### src/rtl/instr_fetch_unit.sv
// instr_fetch_unit: PC and IR of the multicycle core, fetching over a ready handshake with timeout
module instr_fetch_unit #(
    parameter logic [15:0] RESET_PC = 16'h0000,
    parameter int          TIMEOUT  = 15
) (
    input  logic        clk,
    input  logic        rst,
    input  logic        IRWrite,
    input  logic        PCWrite,
    input  logic        PCBEqCond,
    input  logic        PCBNqCond,
    input  logic [1:0]  PCSrc,
    input  logic        zero,
    input  logic [15:0] alu_result,
    input  logic [15:0] alu_out,
    output logic        imem_req,
    output logic [15:0] imem_addr,
    input  logic [15:0] imem_data,
    input  logic        imem_ready,
    output logic [15:0] pc,
    output logic [15:0] ir,
    output logic [3:0]  opcode,
    output logic [3:0]  func_field,
    output logic        ir_valid,
    output logic        stall,
    output logic        fetch_timeout
);
    typedef enum logic {S_IDLE, S_WAIT} state_t;
    localparam logic [7:0] LAST_CNT = 8'(TIMEOUT - 1);
    state_t      state_q, state_d;
    logic [7:0]  wait_cnt_q, wait_cnt_d;
    logic [15:0] fetch_addr_q, fetch_addr_d;
    logic [15:0] pc_q, pc_d, pc_sel;
    logic [15:0] ir_q, ir_d;
    logic        ir_valid_q, ir_valid_d;
    logic        timeout_q, timeout_d;
    logic        pc_en;
    // PC update: branch/jump/increment source with bit 0 forced low; select 11 holds
    always_comb begin
        pc_en  = PCWrite | (PCBEqCond & zero) | (PCBNqCond & ~zero);
        pc_sel = (PCSrc == 2'b00) ? alu_result :
                 (PCSrc == 2'b01) ? alu_out :
                 {pc_q[15:13], ir_q[11:0], 1'b0};
        pc_d   = (pc_en && PCSrc != 2'b11) ? (pc_sel & 16'hFFFE) : pc_q;
    end
    // Fetch FSM next state: latch old PC on start, load IR on ready or NOP on timeout
    always_comb begin
        state_d      = state_q;
        wait_cnt_d   = wait_cnt_q;
        fetch_addr_d = fetch_addr_q;
        ir_d         = ir_q;
        ir_valid_d   = 1'b0;
        timeout_d    = timeout_q;
        case (state_q)
            S_IDLE: begin
                if (IRWrite) begin
                    fetch_addr_d = pc_q;
                    wait_cnt_d   = 8'd0;
                    state_d      = S_WAIT;
                end
            end
            default: begin
                if (imem_ready) begin
                    ir_d       = imem_data;
                    ir_valid_d = 1'b1;
                    state_d    = S_IDLE;
                end else if (wait_cnt_q == LAST_CNT) begin
                    ir_d       = 16'h0000;
                    ir_valid_d = 1'b1;
                    timeout_d  = 1'b1;
                    state_d    = S_IDLE;
                end else begin
                    wait_cnt_d = wait_cnt_q + 8'd1;
                end
            end
        endcase
    end
    // State registers with synchronous reset aborting any outstanding fetch
    always_ff @(posedge clk) begin
        if (rst) begin
            state_q      <= S_IDLE;
            wait_cnt_q   <= 8'd0;
            fetch_addr_q <= 16'h0000;
            pc_q         <= RESET_PC;
            ir_q         <= 16'h0000;
            ir_valid_q   <= 1'b0;
            timeout_q    <= 1'b0;
        end else begin
            state_q      <= state_d;
            wait_cnt_q   <= wait_cnt_d;
            fetch_addr_q <= fetch_addr_d;
            pc_q         <= pc_d;
            ir_q         <= ir_d;
            ir_valid_q   <= ir_valid_d;
            timeout_q    <= timeout_d;
        end
    end
    assign stall         = (state_q == S_WAIT);
    assign imem_req      = stall;
    assign imem_addr     = stall ? fetch_addr_q : 16'h0000;
    assign pc            = pc_q;
    assign ir            = ir_q;
    assign opcode        = ir_q[15:12];
    assign func_field    = ir_q[3:0];
    assign ir_valid      = ir_valid_q;
    assign fetch_timeout = timeout_q;
endmodule

### config.mk
export PLATFORM = ihp-sg13g2
export DESIGN_NAME = instr_fetch_unit
export DESIGN_NICKNAME = d
export VERILOG_FILES = /design/src/rtl/instr_fetch_unit.sv
export SDC_FILE = /design/constraint.sdc
export NUM_CORES = 1
export LEC_CHECK = 0
export ABC_AREA = 1
export ABC_CLOCK_PERIOD_IN_PS = 2000
export BUFFER_PORTS_ARGS = -buffer_cell sg13g2_buf_2
export CAP_MARGIN = 20
export CORE_ASPECT_RATIO = 0.9
export CORE_MARGIN = 24
export CORE_UTILIZATION = 50
export CTS_CLUSTER_SIZE = 5
export DETAILED_ROUTE_END_ITERATION = 10
export PLACE_DENSITY = 0.86
export SYNTH_ARGS = -nofsm -noshare
export SYNTH_HDL_FRONTEND = slang
export SYNTH_SLANG_ARGS = --single-unit
export TNS_END_PERCENT = 20
### constraint.sdc
create_clock -name clk -period 2 [get_ports clk]
set_clock_uncertainty 0.1 [all_clocks]
set_input_delay 0.1 -clock clk [delete_from_list [all_inputs] [get_ports clk]]
set_output_delay 0.1 -clock clk [all_outputs]
set_load 0.02 [all_outputs]
==> Word level (Yosys, flattened, before mapping) <==
Cells that the tools add are included.
{ "op_classes": {"addsub": 1, "n_eq_ne": 5, "mux": 15, "bitwise_logic": 7, "reduce_logical": 11} }
{ "ops": {"columns": ["op", "n"], "rows": [
  ["$mux 16", 5],
  ["$mux 8", 4],
  ["$add 8x1->8 const B", 1],
  ["$eq 8x4->1 const B", 1],
  ["$mux 1", 6],
  ["$ne 2x2->1 const B", 3],
  ["$reduce_and 2->1", 3],
  ["$reduce_and 3->1", 2],
  ["$reduce_bool 2->1", 3],
  ["$not 1->1", 3],
  ["$and 1x1->1", 2],
  ["$eq 2x1->1 const B", 1],
  ["$logic_not 2->1", 1],
  ["$or 1x1->1", 2],
  ["$reduce_or 2->1", 1],
  ["$logic_and 1x1->1", 1]
]} }
{ "totals": {"regBits": 57, "input_bits": 58, "output_inout_bits": 60, "elab_cells": 47} }

==> Logic depth before layout (Yosys ltp) <==
Gate-level depths: netlist of the first run.
{ "logic_depth": {"ltp_word": 5, "ltp_mapped": 10, "ltp_nobuf": 10} }

==> Worst setup path before layout of the first run <==
Ideal clock, no wire load.
{ "synth_timing": {"path_kind": "reg2reg", "start": "register state_q, in the netlist imem_req", "end": "register wait_cnt_q[3]", "t_arrival_ns": 0.829, "slack_ns": 0.951, "stages_incl_launch_ff": 10, "n_path_buf": 1, "path_cell_list": "dfrbpq_1 buf_8 inv_4 nor2_1 nand2_2 nand2_2 inv_4 nor2_1 nor2_2 nor2_2"} }
{ "synth_via": {"elab_chain_cells": 2, "word_cells_on_any_way": 5, "cone_classes": "eq/ne: 2; mux: 1; reduce/logical: 2"} }
{ "synth_lines": {"columns": ["element", "line_no", "source"], "rows": [
  ["from (decl)", "30", "state_t state_q, state_d;"],
  ["from (signal assigned)", "89", "state_q <= state_d;"],
  ["$ne 2x2->1 (no line) or $reduce_bool 2->1 (tied branches)", null, null],
  ["$reduce_and 3->1 (no line)", null, null],
  ["to (signal assigned)", "90", "wait_cnt_q <= wait_cnt_d;"],
  ["to (decl)", "31", "logic [7:0] wait_cnt_q, wait_cnt_d;"]
]} }
Parallel ways exist; a longest one is shown, timed or not.
A chain may end at the register's enable or synchronous reset.

==> Worst setup path after layout of the first run <==
{ "layout_timing": {"start": "register state_q, in the netlist imem_req", "end": "output imem_addr[2]"} }
{ "layout_via": {"elab_chain_cells": 1} }
{ "layout_lines": {"columns": ["element", "line_no", "source"], "rows": [
  ["$mux 16", "100", "assign imem_addr = stall ? fetch_addr_q : 16'h0000;"],
  ["to (decl)", "17", "output logic [15:0] imem_addr,"]
]} }
Every way passes these cells.

==> flow_summary.yaml, run 1 <==
cts:
  cts.sinks: 57
  cts_resized: 0
  clock_tree.buffer_depth: 2
  clock-root-buffer: "buf_4"
  ctsHtreeMaxLevel: 4
  cts_made_buffers: 17
  clk_pin_slew_worst_paths_ns: 0.03
  worstSkewPairLatency_ns: 0.33
  tritoncts: "built"
worst_setup_path:
  worst_path_dominant_cell_family: "buffers and inverters"
  worst_ep_required_time_ns: 1.80
  crit_chain: "buf_1 -> buf_1 -> nand2_1 -> inv_1 -> buf_2"
  reg2reg_setup_slack_ns: 0.72
  library_cell_contributing_the_largest_single_delay_on_the_critical_path: "dfrbpq_1"
  delay_of_the_slowest_cell_on_the_worst_path_ns: 0.26
  worst_path_arrival_time_ns: 1.27
  cp_max_fo: 8
  critical_path.n_buffers_inverters: 4
  worstSetupEndpointType: "primary output"
  start_kind: "flop"
  critPathMostFrequentCell: "buf_1"
  path_class: "reg2out"
grt:
  groute.usage.overall: 0.09254
  grt_start_max_net_pins: 17
  number_of_global_route_vias_before_repair: 3007
  first_pass_grt_wire_length_mm: 22.72
  grt.overflow.total: 0
  antenna_found_initial: 0
sta:
  final-max-slew-violation-count: 0
  finalHoldWorstSlack_ns: 0.06553
  totalNegativeSetupSlack_ns: 0
  finalCritPeriodShare: 0.7371
  post-route-worst-setup-slack_ns: 0.5259
  pins_over_their_fanout_limit: 1
  hold_violation_count_in_the_final_report: 0
  clock_period_minus_worst_slack_ns: 1.474
  timing.fmax_mhz: 678.4
  rsz0062_at_grt: "false"
  max_slew.worst_pin.slew_ns: 0.4130
  slew_headroom: 0.8353
  finalSetupViolations: 0
layout:
  final_net_count: 621
  n_antenna_cell: 0
  final_layout_size_suffix_gt1_frac: 0.2870
  areaGrowthSynthToFinish_pct: 48.94
  filler_cell_count: 331
floorplanning:
  die_area_sq_mm: 0.02253
  num_tap_cells: 0
  io_pins: 118
  core.rowCount: 24
  initial_core_util: 0.5340
  floorplan.die.width_microns: 155.6
  fp.coreArea_sq_mm: 0.009754
  die-height_microns: 144.8
routing:
  routed_len_inst_microns: 27.12
  routed-wl-metal4_mm: 1.084
  firstDrtPassIters: 4
  dr.first_iter.drc_count: 348
  drt.antenna.violating_nets: 0
  post-route-drc-count: 0
  via_count: 3181
  metal3WireLength_mm: 6.289
  drt-total-wl_mm: 15.41
  drt-metal2-wl_mm: 8.026
  vias_per_cell: 5.600
power:
  power_per_unit_of_standard_cell_area_mw_per_mm2: 380.1
  leakagePower_nw: 202.5
  power.total_mw: 2.949
  worst_ir_drop_on_vdd_mv: 5.271
run_status:
  violations: "max-fanout violations"
  run_status: "finished, violations left"
yosys:
  synth.top_cells.by_area: "dfrbpq_1 54%, a21oi_1 6.6%, o21ai_1 5.9%, nand2_1 4.6%, inv_1 4.0%"
  postSynthRegisterBits: 57
  post_synth.cell_area_avg_sq_um: 15.69
  seq_area_frac_synth: 0.5361
  synth_top_cell_area_share: 0.5361
  yosysWarningCount: 1
  synth_cell_type_count: 24
  synth_area_leader_cell: "dfrbpq_1"
  synth_area_sq_mm: 0.005209
  synth_cells: 332
place:
  portBuffers: 113
  detailedPlacementHpwl_mm: 10.40
  gp_congestion: 0.5686
  detailedPlace.worstSlack_ns: 0.7980
flow_run:
  cap_violations: 0
worst_hold_path:
  hold_path.class: "in2reg"
-- path summary, 6_finish.rpt --
check | startpoint | endpoint | cells past startpoint
worst min register to register | fetch_addr_q[7] | fetch_addr_q[7] | 2
worst min-delay path | alu_result[3] | pc[3] | 4
worst max register to register | imem_req | ir[3] | 6
worst max-delay path | imem_req | imem_addr[2] | 5
-- stage by stage --
stage | util | instance area [sq um] | std cells
5_1_grt | 0.7954 | 7758 | 568
3_3_place_gp | 0.6693 | 6528 | 495
4_1_cts | 0.7954 | 7758 | 568
2_1_floorplan | - | 5623 | 389
6_report | 0.7954 | 7758 | 568
3_5_place_dp | 0.6693 | 6528 | 495
-- layout by cell type, fill, tap and decap left out --
master / n
nand2_1: 33
a22oi_1: 19
inv_1: 45
inv_4: 6
dlygate4sd3_1: 49
nor2_1: 24
nor2b_2: 1
buf_4: 1
a221oi_1: 9
a21o_1: 1
nand2_2: 12
dfrbpq_1: 57
nand2b_1: 1
inv_2: 3
nand2b_2: 3
buf_1: 21
o21ai_1: 34
nor2_2: 8
tiehi: 57
buf_8: 16
tielo: 2
buf_2: 113
nand3_1: 6
and2_1: 9
a21oi_1: 38
-- worst min-delay path, stage by stage --
cell,delay (ns)
buf_2,0.05
and2_1,0.09
a221oi_1,0.06
a21oi_1,0.11
-- kinds of logic after synthesis --
| group | after synthesis | share of synthesized area |
|---|---|---|
| flip-flops | 57 | 0.5361 |
| other | 2 | 0.002787 |
| AO/OA/AOI/OAI | 101 | 0.1925 |
| AND/OR/NAND/NOR | 97 | 0.1599 |
| buffers and inverters | 75 | 0.1087 |
-- sequential cells by signal (all words and copies together) (netlist names) --
name and cells:
fetch_timeout 1, wait_cnt_q 8, fetch_addr_q 15, pc 15, ir 16, imem_req 1, ir_valid 1
-- cell usage after synthesis (all sizes together) --
cell / count
nand2: 45
a21oi: 38
tielo: 1
a221oi: 9
nand2b: 4
nor2b: 1
nand3: 6
a21o: 1
inv: 47
nor2: 32
a22oi: 19
buf: 28
o21ai: 34
dfrbpq: 57
tiehi: 1
and2: 9
-- area by class of cell --
cell class	count	area, sq um	area share
tie cells	59	428.2	0.05519
flip-flops and latches	57	2792	0.3599
repair buffers	183	1978	0.2549
multi-input cells	198	1836	0.2367
clock buffers	17	391.9	0.05051
clock inverters	7	38.10	0.004911
inverters	47	293.9	0.03789
-- routing by layer --
| metal | part of all wire | vias to the layer above | global-route usage |
|---|---|---|---|
| Metal4 | 0.070 | 2 | 0.008310 |
| Metal1 | - | 1538 | - |
| Metal3 | 0.41 | 188 | 0.1308 |
| Metal5 | 0.00026 | - | 0 |
| Metal2 | 0.52 | 1453 | 0.2438 |
-- what timing repair did --
| item | in CTS | in global routing |
|---|---|---|
| setup buffers | 0 | 0 |
| hold buffers | 49 | 0 |
| endpoints found under the hold margin | 41 | 0 |
-- power breakdown --
part	internal [mW]	switching (mW)	total (mW)
combinational	0.155	0.184	0.339
sequential	1.62	0.0322	1.65
clock	0.612	0.348	0.960
total	2.39	0.564	2.95
Note: power is estimated with default switching activity, not from simulation.
==> inputs of run 2 (changes only) <==
ABC_CLOCK_PERIOD_IN_PS = 1300   (was 2000)
CORE_UTILIZATION = 46   (was 50)
PLACE_DENSITY = 0.83   (was 0.86)
clock period = 1.3 ns   (was 2 ns; I/O delays follow)
==> flow_summary.yaml, run 2 (synthesis gave the netlist of run 1 again) <==
sta:
  pins_over_their_fanout_limit: 1
  timing.fmax_mhz: 854.1
  finalSetupViolations: 0
  slew_headroom: 0.9188
  clock_period_minus_worst_slack_ns: 1.171
  rsz0062_at_grt: "false"
  final-max-slew-violation-count: 0
  max_slew.worst_pin.slew_ns: 0.2035
  hold_violation_count_in_the_final_report: 0
  totalNegativeSetupSlack_ns: 0
  finalHoldWorstSlack_ns: 0.05460
  finalCritPeriodShare: 0.9007
floorplanning:
  core.rowCount: 26
  floorplan.die.width_microns: 160.2
  io_pins: 118
  fp.coreArea_sq_mm: 0.01099
  initial_core_util: 0.4739
  num_tap_cells: 0
  die-height_microns: 149.0
  die_area_sq_mm: 0.02386
power:
  switching_power_mw: 0.8308
  internal-power_mw: 3.680
  sw_frac_of_total: 0.1842
  leakagePower_nw: 263.7
  power_per_unit_of_standard_cell_area_mw_per_mm2: 575.5
  power_frac_comb: 0.116
  power.total_mw: 4.511
  clock_power_share: 0.322
  worst_ir_drop_on_vdd_mv: 6.175
  sequentialPowerShare: 0.562
worst_setup_path:
  critPathMostFrequentCell: "buf_4"
  start_kind: "flop"
  library_cell_contributing_the_largest_single_delay_on_the_critical_path: "dfrbpq_2"
  delay_of_the_slowest_cell_on_the_worst_path_ns: 0.23
  worst_ep_required_time_ns: 1.13
  crit_chain: "buf_4 -> buf_4 -> nand2_1 -> inv_1 -> buf_2"
  worst_r2r_startpoint: "wait_cnt_q[0]"
  rr_endpoint: "wait_cnt_q[4]"
  path_class: "reg2out"
  worst-r2r-cell-count: 10
  cp_max_fo: 8
  worstSetupEndpointType: "primary output"
  worst_path_arrival_time_ns: 1.01
  reg2reg_setup_slack_ns: 0.13
cts:
  post_cts_setup_inserts: 0
  cts.sinks: 57
  clk_pin_slew_worst_paths_ns: 0.03
  ctsHtreeMaxLevel: 4
  tritoncts: "built"
  clock_tree.buffer_depth: 2
  clock-root-buffer: "buf_4"
  cts_made_buffers: 17
  worstSkewPairLatency_ns: 0.33
grt:
  grt_start_max_net_pins: 17
  groute.usage.overall: 0.08111
  first_pass_grt_wire_length_mm: 21.28
  number_of_global_route_vias_before_repair: 3082
  antenna_found_initial: 0
  grt.overflow.total: 0
worst_hold_path:
  whs_path_depth: 5
  hold_critical_path_endpoint: "pc[8]"
  hold_path.class: "in2reg"
  hold_start: "PCSrc[0]"
run_status:
  violations: "max-fanout violations"
  run_status: "finished, violations left"
routing:
  firstDrtPassIters: 4
  post-route-drc-count: 0
  drt-total-wl_mm: 14.11
  routed_len_inst_microns: 24.58
  dr.first_iter.drc_count: 329
  vias_per_cell: 5.251
  via_count: 3014
  drt.antenna.violating_nets: 0
layout:
  final_net_count: 627
  n_antenna_cell: 0
  layout.cells.most_common: "buf_2"
  filler_cell_count: 481
  final_layout_size_suffix_gt1_frac: 0.2944
  reg_area_sq_mm: 0.002794
  final_core_util: 0.7131
  largest_register_ff_count: 16
  multi_input_area_sq_mm: 0.001836
  areaGrowthSynthToFinish_pct: 50.47
  leading_cell_types_in_the_layout_fill_and_taps_excluded: "115 x buf_2, 57 x tiehi, 56 x dfrbpq_1, 50 x dlygate4sd3_1, 45 x inv_1"
flow_run:
  cap_violations: 0
place:
  gp_congestion: 0.5737
  portBuffers: 113
  detailedPlacementHpwl_mm: 10.21
[run 2: changes by cell type in the layout (fill, tap and decap cells not counted)]
cell	delta
buf_2	+2
dlygate4sd3_1	+1
dfrbpq_1	-1
buf_4	+3
dfrbpq_2	+1
[run 2: how the worst max path moves through the flow]
stage	startpoint	endpoint	slack [ns]
global placement	imem_req	ir[5]	0.19
global route	imem_req	imem_addr[4]	0.01
CTS	imem_req	imem_addr[3]	0.06
finish	imem_req	imem_addr[3]	0.13
detailed placement	wait_cnt_q[0]	wait_cnt_q[4]	0.15
floorplan	imem_req	wait_cnt_q[3]	0.25
[run 2: cell type report]
class | count | share of cell area
clock buffer | 17 | 0.05000
sequential | 57 | 0.3565
tie | 59 | 0.05463
clock inverter | 7 | 0.004861
inverter | 47 | 0.03750
multi-input combinational | 198 | 0.2343
timing repair buffer | 189 | 0.2623
[run 2: what timing repair did]
item	in CTS	in global routing
hold buffers	50	0
hold endpoints to repair	45	0
resized for setup	3	2
pin swaps	0	0
setup endpoints to repair	8	8
[run 2: routing by layer]
metal   up-vias  routed length (microns)  track usage
Metal4        0                      627     0.001738
Metal2     1359                     7896       0.2180
Metal1     1552                        -            -
Metal3      103                     5587       0.1179
Metal5        -                        0            0
[run 2: worst max-delay path: cells and delay by family (launching register included)]
kind                   cells  cell delay (ns)
buffers and inverters      4             0.37
flip-flops                 1             0.23
AND/OR/NAND/NOR            1             0.06
[run 2: per-stage QoR]
| step | cell area (sq um) | std cells | setup WS, ns |
|---|---|---|---|
| detailed placement | 6575 | 500 | 0.1548 |
| finish | 7838 | 574 | 0.1291 |
| global placement | 6575 | 500 | 0.1906 |
| global route | 7838 | 574 | 0.01007 |
| floorplan | 5623 | 389 | 0.2513 |
| CTS | 7827 | 574 | 0.06318 |
[run 2: power groups by stage]
| stage | Clock, mW | Sequential [mW] | Combinational, mW |
|---|---|---|---|
| final | 1.45 | 2.54 | 0.522 |
| after global routing | 1.57 | 2.54 | 0.569 |
| after CTS | 1.47 | 2.54 | 0.505 |
| after detailed placement | 0 | 2.56 | 0.400 |
| after global placement | 0 | 2.55 | 0.391 |
| after floorplan | 0 | 2.58 | 0.212 |
==> inputs of run 3 (changes only) <==
CORE_UTILIZATION = 47   (was 46)
CTS_BUF_LIST = sg13g2_buf_8   (was unset)
PLACE_DENSITY = 0.85   (was 0.83)
==> flow_summary.yaml, run 3 (synthesis gave the netlist of run 1 again) <==
worst_setup_path:
  library_cell_contributing_the_largest_single_delay_on_the_critical_path: "dfrbpq_1"
  start_kind: "flop"
  critPathMostFrequentCell: "nand2_2"
  crit_chain: "inv_4 -> nor2_1 -> nand2_2 -> nand2_2 -> buf_1 -> nand3_1 -> nor2b_2"
  worstSetupEndpointType: "flop"
  worst_path_arrival_time_ns: 1.21
  worst_ep_required_time_ns: 1.31
  delay_of_the_slowest_cell_on_the_worst_path_ns: 0.27
  cp_max_fo: 6
  path_class: "reg2reg"
floorplanning:
  core.rowCount: 25
  die-height_microns: 147.9
  io_pins: 118
  floorplan.die.width_microns: 159.0
  initial_core_util: 0.4971
  num_tap_cells: 0
  die_area_sq_mm: 0.02351
  fp.coreArea_sq_mm: 0.01048
routing:
  via_count: 2819
  drt-total-wl_mm: 13.53
  metal3WireLength_mm: 5.649
  routed_len_inst_microns: 24.46
  drt.antenna.violating_nets: 0
  firstDrtPassIters: 4
  drt-metal2-wl_mm: 7.557
  routed-wl-metal4_microns: 318
  post-route-drc-count: 0
  vias_per_cell: 5.098
  dr.first_iter.drc_count: 193
sta:
  final-max-slew-violation-count: 0
  clock_period_minus_worst_slack_ns: 1.196
  rsz0062_at_grt: "false"
  pins_over_their_fanout_limit: 1
  finalSetupViolations: 0
  hold_violation_count_in_the_final_report: 0
  post-route-worst-setup-slack_ns: 0.1037
  totalNegativeSetupSlack_ns: 0
  timing.fmax_mhz: 835.9
  slew_headroom: 0.9304
  max_slew.worst_pin.slew_ns: 0.1746
  finalCritPeriodShare: 0.9202
layout:
  filler_cell_count: 479
  layout.cells.most_common: "buf_2"
  final_net_count: 606
  n_antenna_cell: 0
  reg_area_sq_mm: 0.002792
  largest_register_ff_count: 16
  leading_cell_types_in_the_layout_fill_and_taps_excluded: "117 x buf_2, 57 x dfrbpq_1, 57 x tiehi, 45 x inv_1, 38 x a21oi_1"
  areaGrowthSynthToFinish_pct: 43.50
  final_core_util: 0.7134
  final_layout_size_suffix_gt1_frac: 0.3020
  multi_input_area_sq_mm: 0.001836
cts:
  ctsHtreeMaxLevel: 4
  cts_made_buffers: 17
  post_cts_setup_inserts: 0
  clk_pin_slew_worst_paths_ns: 0.03
  clock_tree.buffer_depth: 2
  clock-root-buffer: "buf_8"
  tritoncts: "built"
  worstSkewPairLatency_ns: 0.22
  cts.sinks: 57
power:
  power_frac_comb: 0.103
  worst_ir_drop_on_vdd_mv: 7.975
  clock_power_share: 0.332
  sequentialPowerShare: 0.565
  sw_frac_of_total: 0.1854
  leakagePower_nw: 243.8
  internal-power_mw: 3.657
  switching_power_mw: 0.8326
  power_per_unit_of_standard_cell_area_mw_per_mm2: 600.7
grt:
  first_pass_grt_wire_length_mm: 19.84
  grt_start_max_net_pins: 17
  number_of_global_route_vias_before_repair: 2837
  grt.overflow.total: 0
  groute.usage.overall: 0.07754
  antenna_found_initial: 0
place:
  gp_congestion: 0.5661
  detailedPlacementHpwl_mm: 10.10
  detailedPlace.worstSlack_ns: 0.1368
  portBuffers: 113
run_status:
  violations: "max-fanout violations"
  run_status: "finished, violations left"
worst_hold_path:
  hold_path.class: "in2reg"
flow_run:
  cap_violations: 0
run 3: layout make-up:
| cell class | count | share of cell area |
|---|---|---|
| Clock buffer | 17 | 0.05364 |
| Clock inverter | 7 | 0.005097 |
| Inverter | 47 | 0.03932 |
| Multi-Input combinational cell | 198 | 0.2456 |
| Sequential cell | 57 | 0.3735 |
| Tie cell | 59 | 0.05728 |
| Timing Repair Buffer | 168 | 0.2255 |
run 3: timing repair:
item | 4_1_cts | 5_1_grt
hold buffers | 28 | 0
hold endpoints to repair | 27 | 0
gates resized for setup | 1 | 1
setup endpoints to repair | 3 | 8
run 3: worst max-delay path: cells and delay by family (launching register included):
kind                   cells  cell delay [ns]
and+or+nand+nor            5             0.51
buffers and inverters      2             0.21
DFF                        1             0.27
run 3: routing by layer:
| layer | track usage | part of all wire | vias up |
|---|---|---|---|
| Metal3 | 0.1165 | 0.42 | 51 |
| Metal2 | 0.2021 | 0.56 | 1259 |
| Metal1 | - | - | 1509 |
| Metal4 | 0.002718 | 0.024 | 0 |
| Metal5 | 0 | 0 | - |
run 3: worst paths after layout:
path                                       from         endpoint  slack (ns)  cells past startpoint
worst min-delay path                 alu_out[6]            pc[6]       0.008                      3
worst max register to register         imem_req    wait_cnt_q[7]        0.10                      7
worst max-delay path                   imem_req    wait_cnt_q[7]        0.10                      7
worst min register to register  fetch_addr_q[1]  fetch_addr_q[1]        0.19                      2
run 3: per-stage QoR:
step	power, mW	cells	hold slack [ns]	area, sq um
floorplan	2.787	389	0.09340	5623
global placement	2.941	501	0.1289	6575
detailed placement	2.955	501	0.1315	6575
CTS	4.497	553	0.002233	7474
global route	4.640	553	0.01193	7475
finish	4.490	553	0.007584	7475
run 3: power by group through the flow:
stage	combinational (mW)	sequential, mW	clock [mW]
global route	0.508	2.55	1.59
global placement	0.388	2.55	0
detailed placement	0.399	2.56	0
floorplan	0.212	2.58	0
CTS	0.454	2.54	1.51
finish	0.462	2.54	1.49
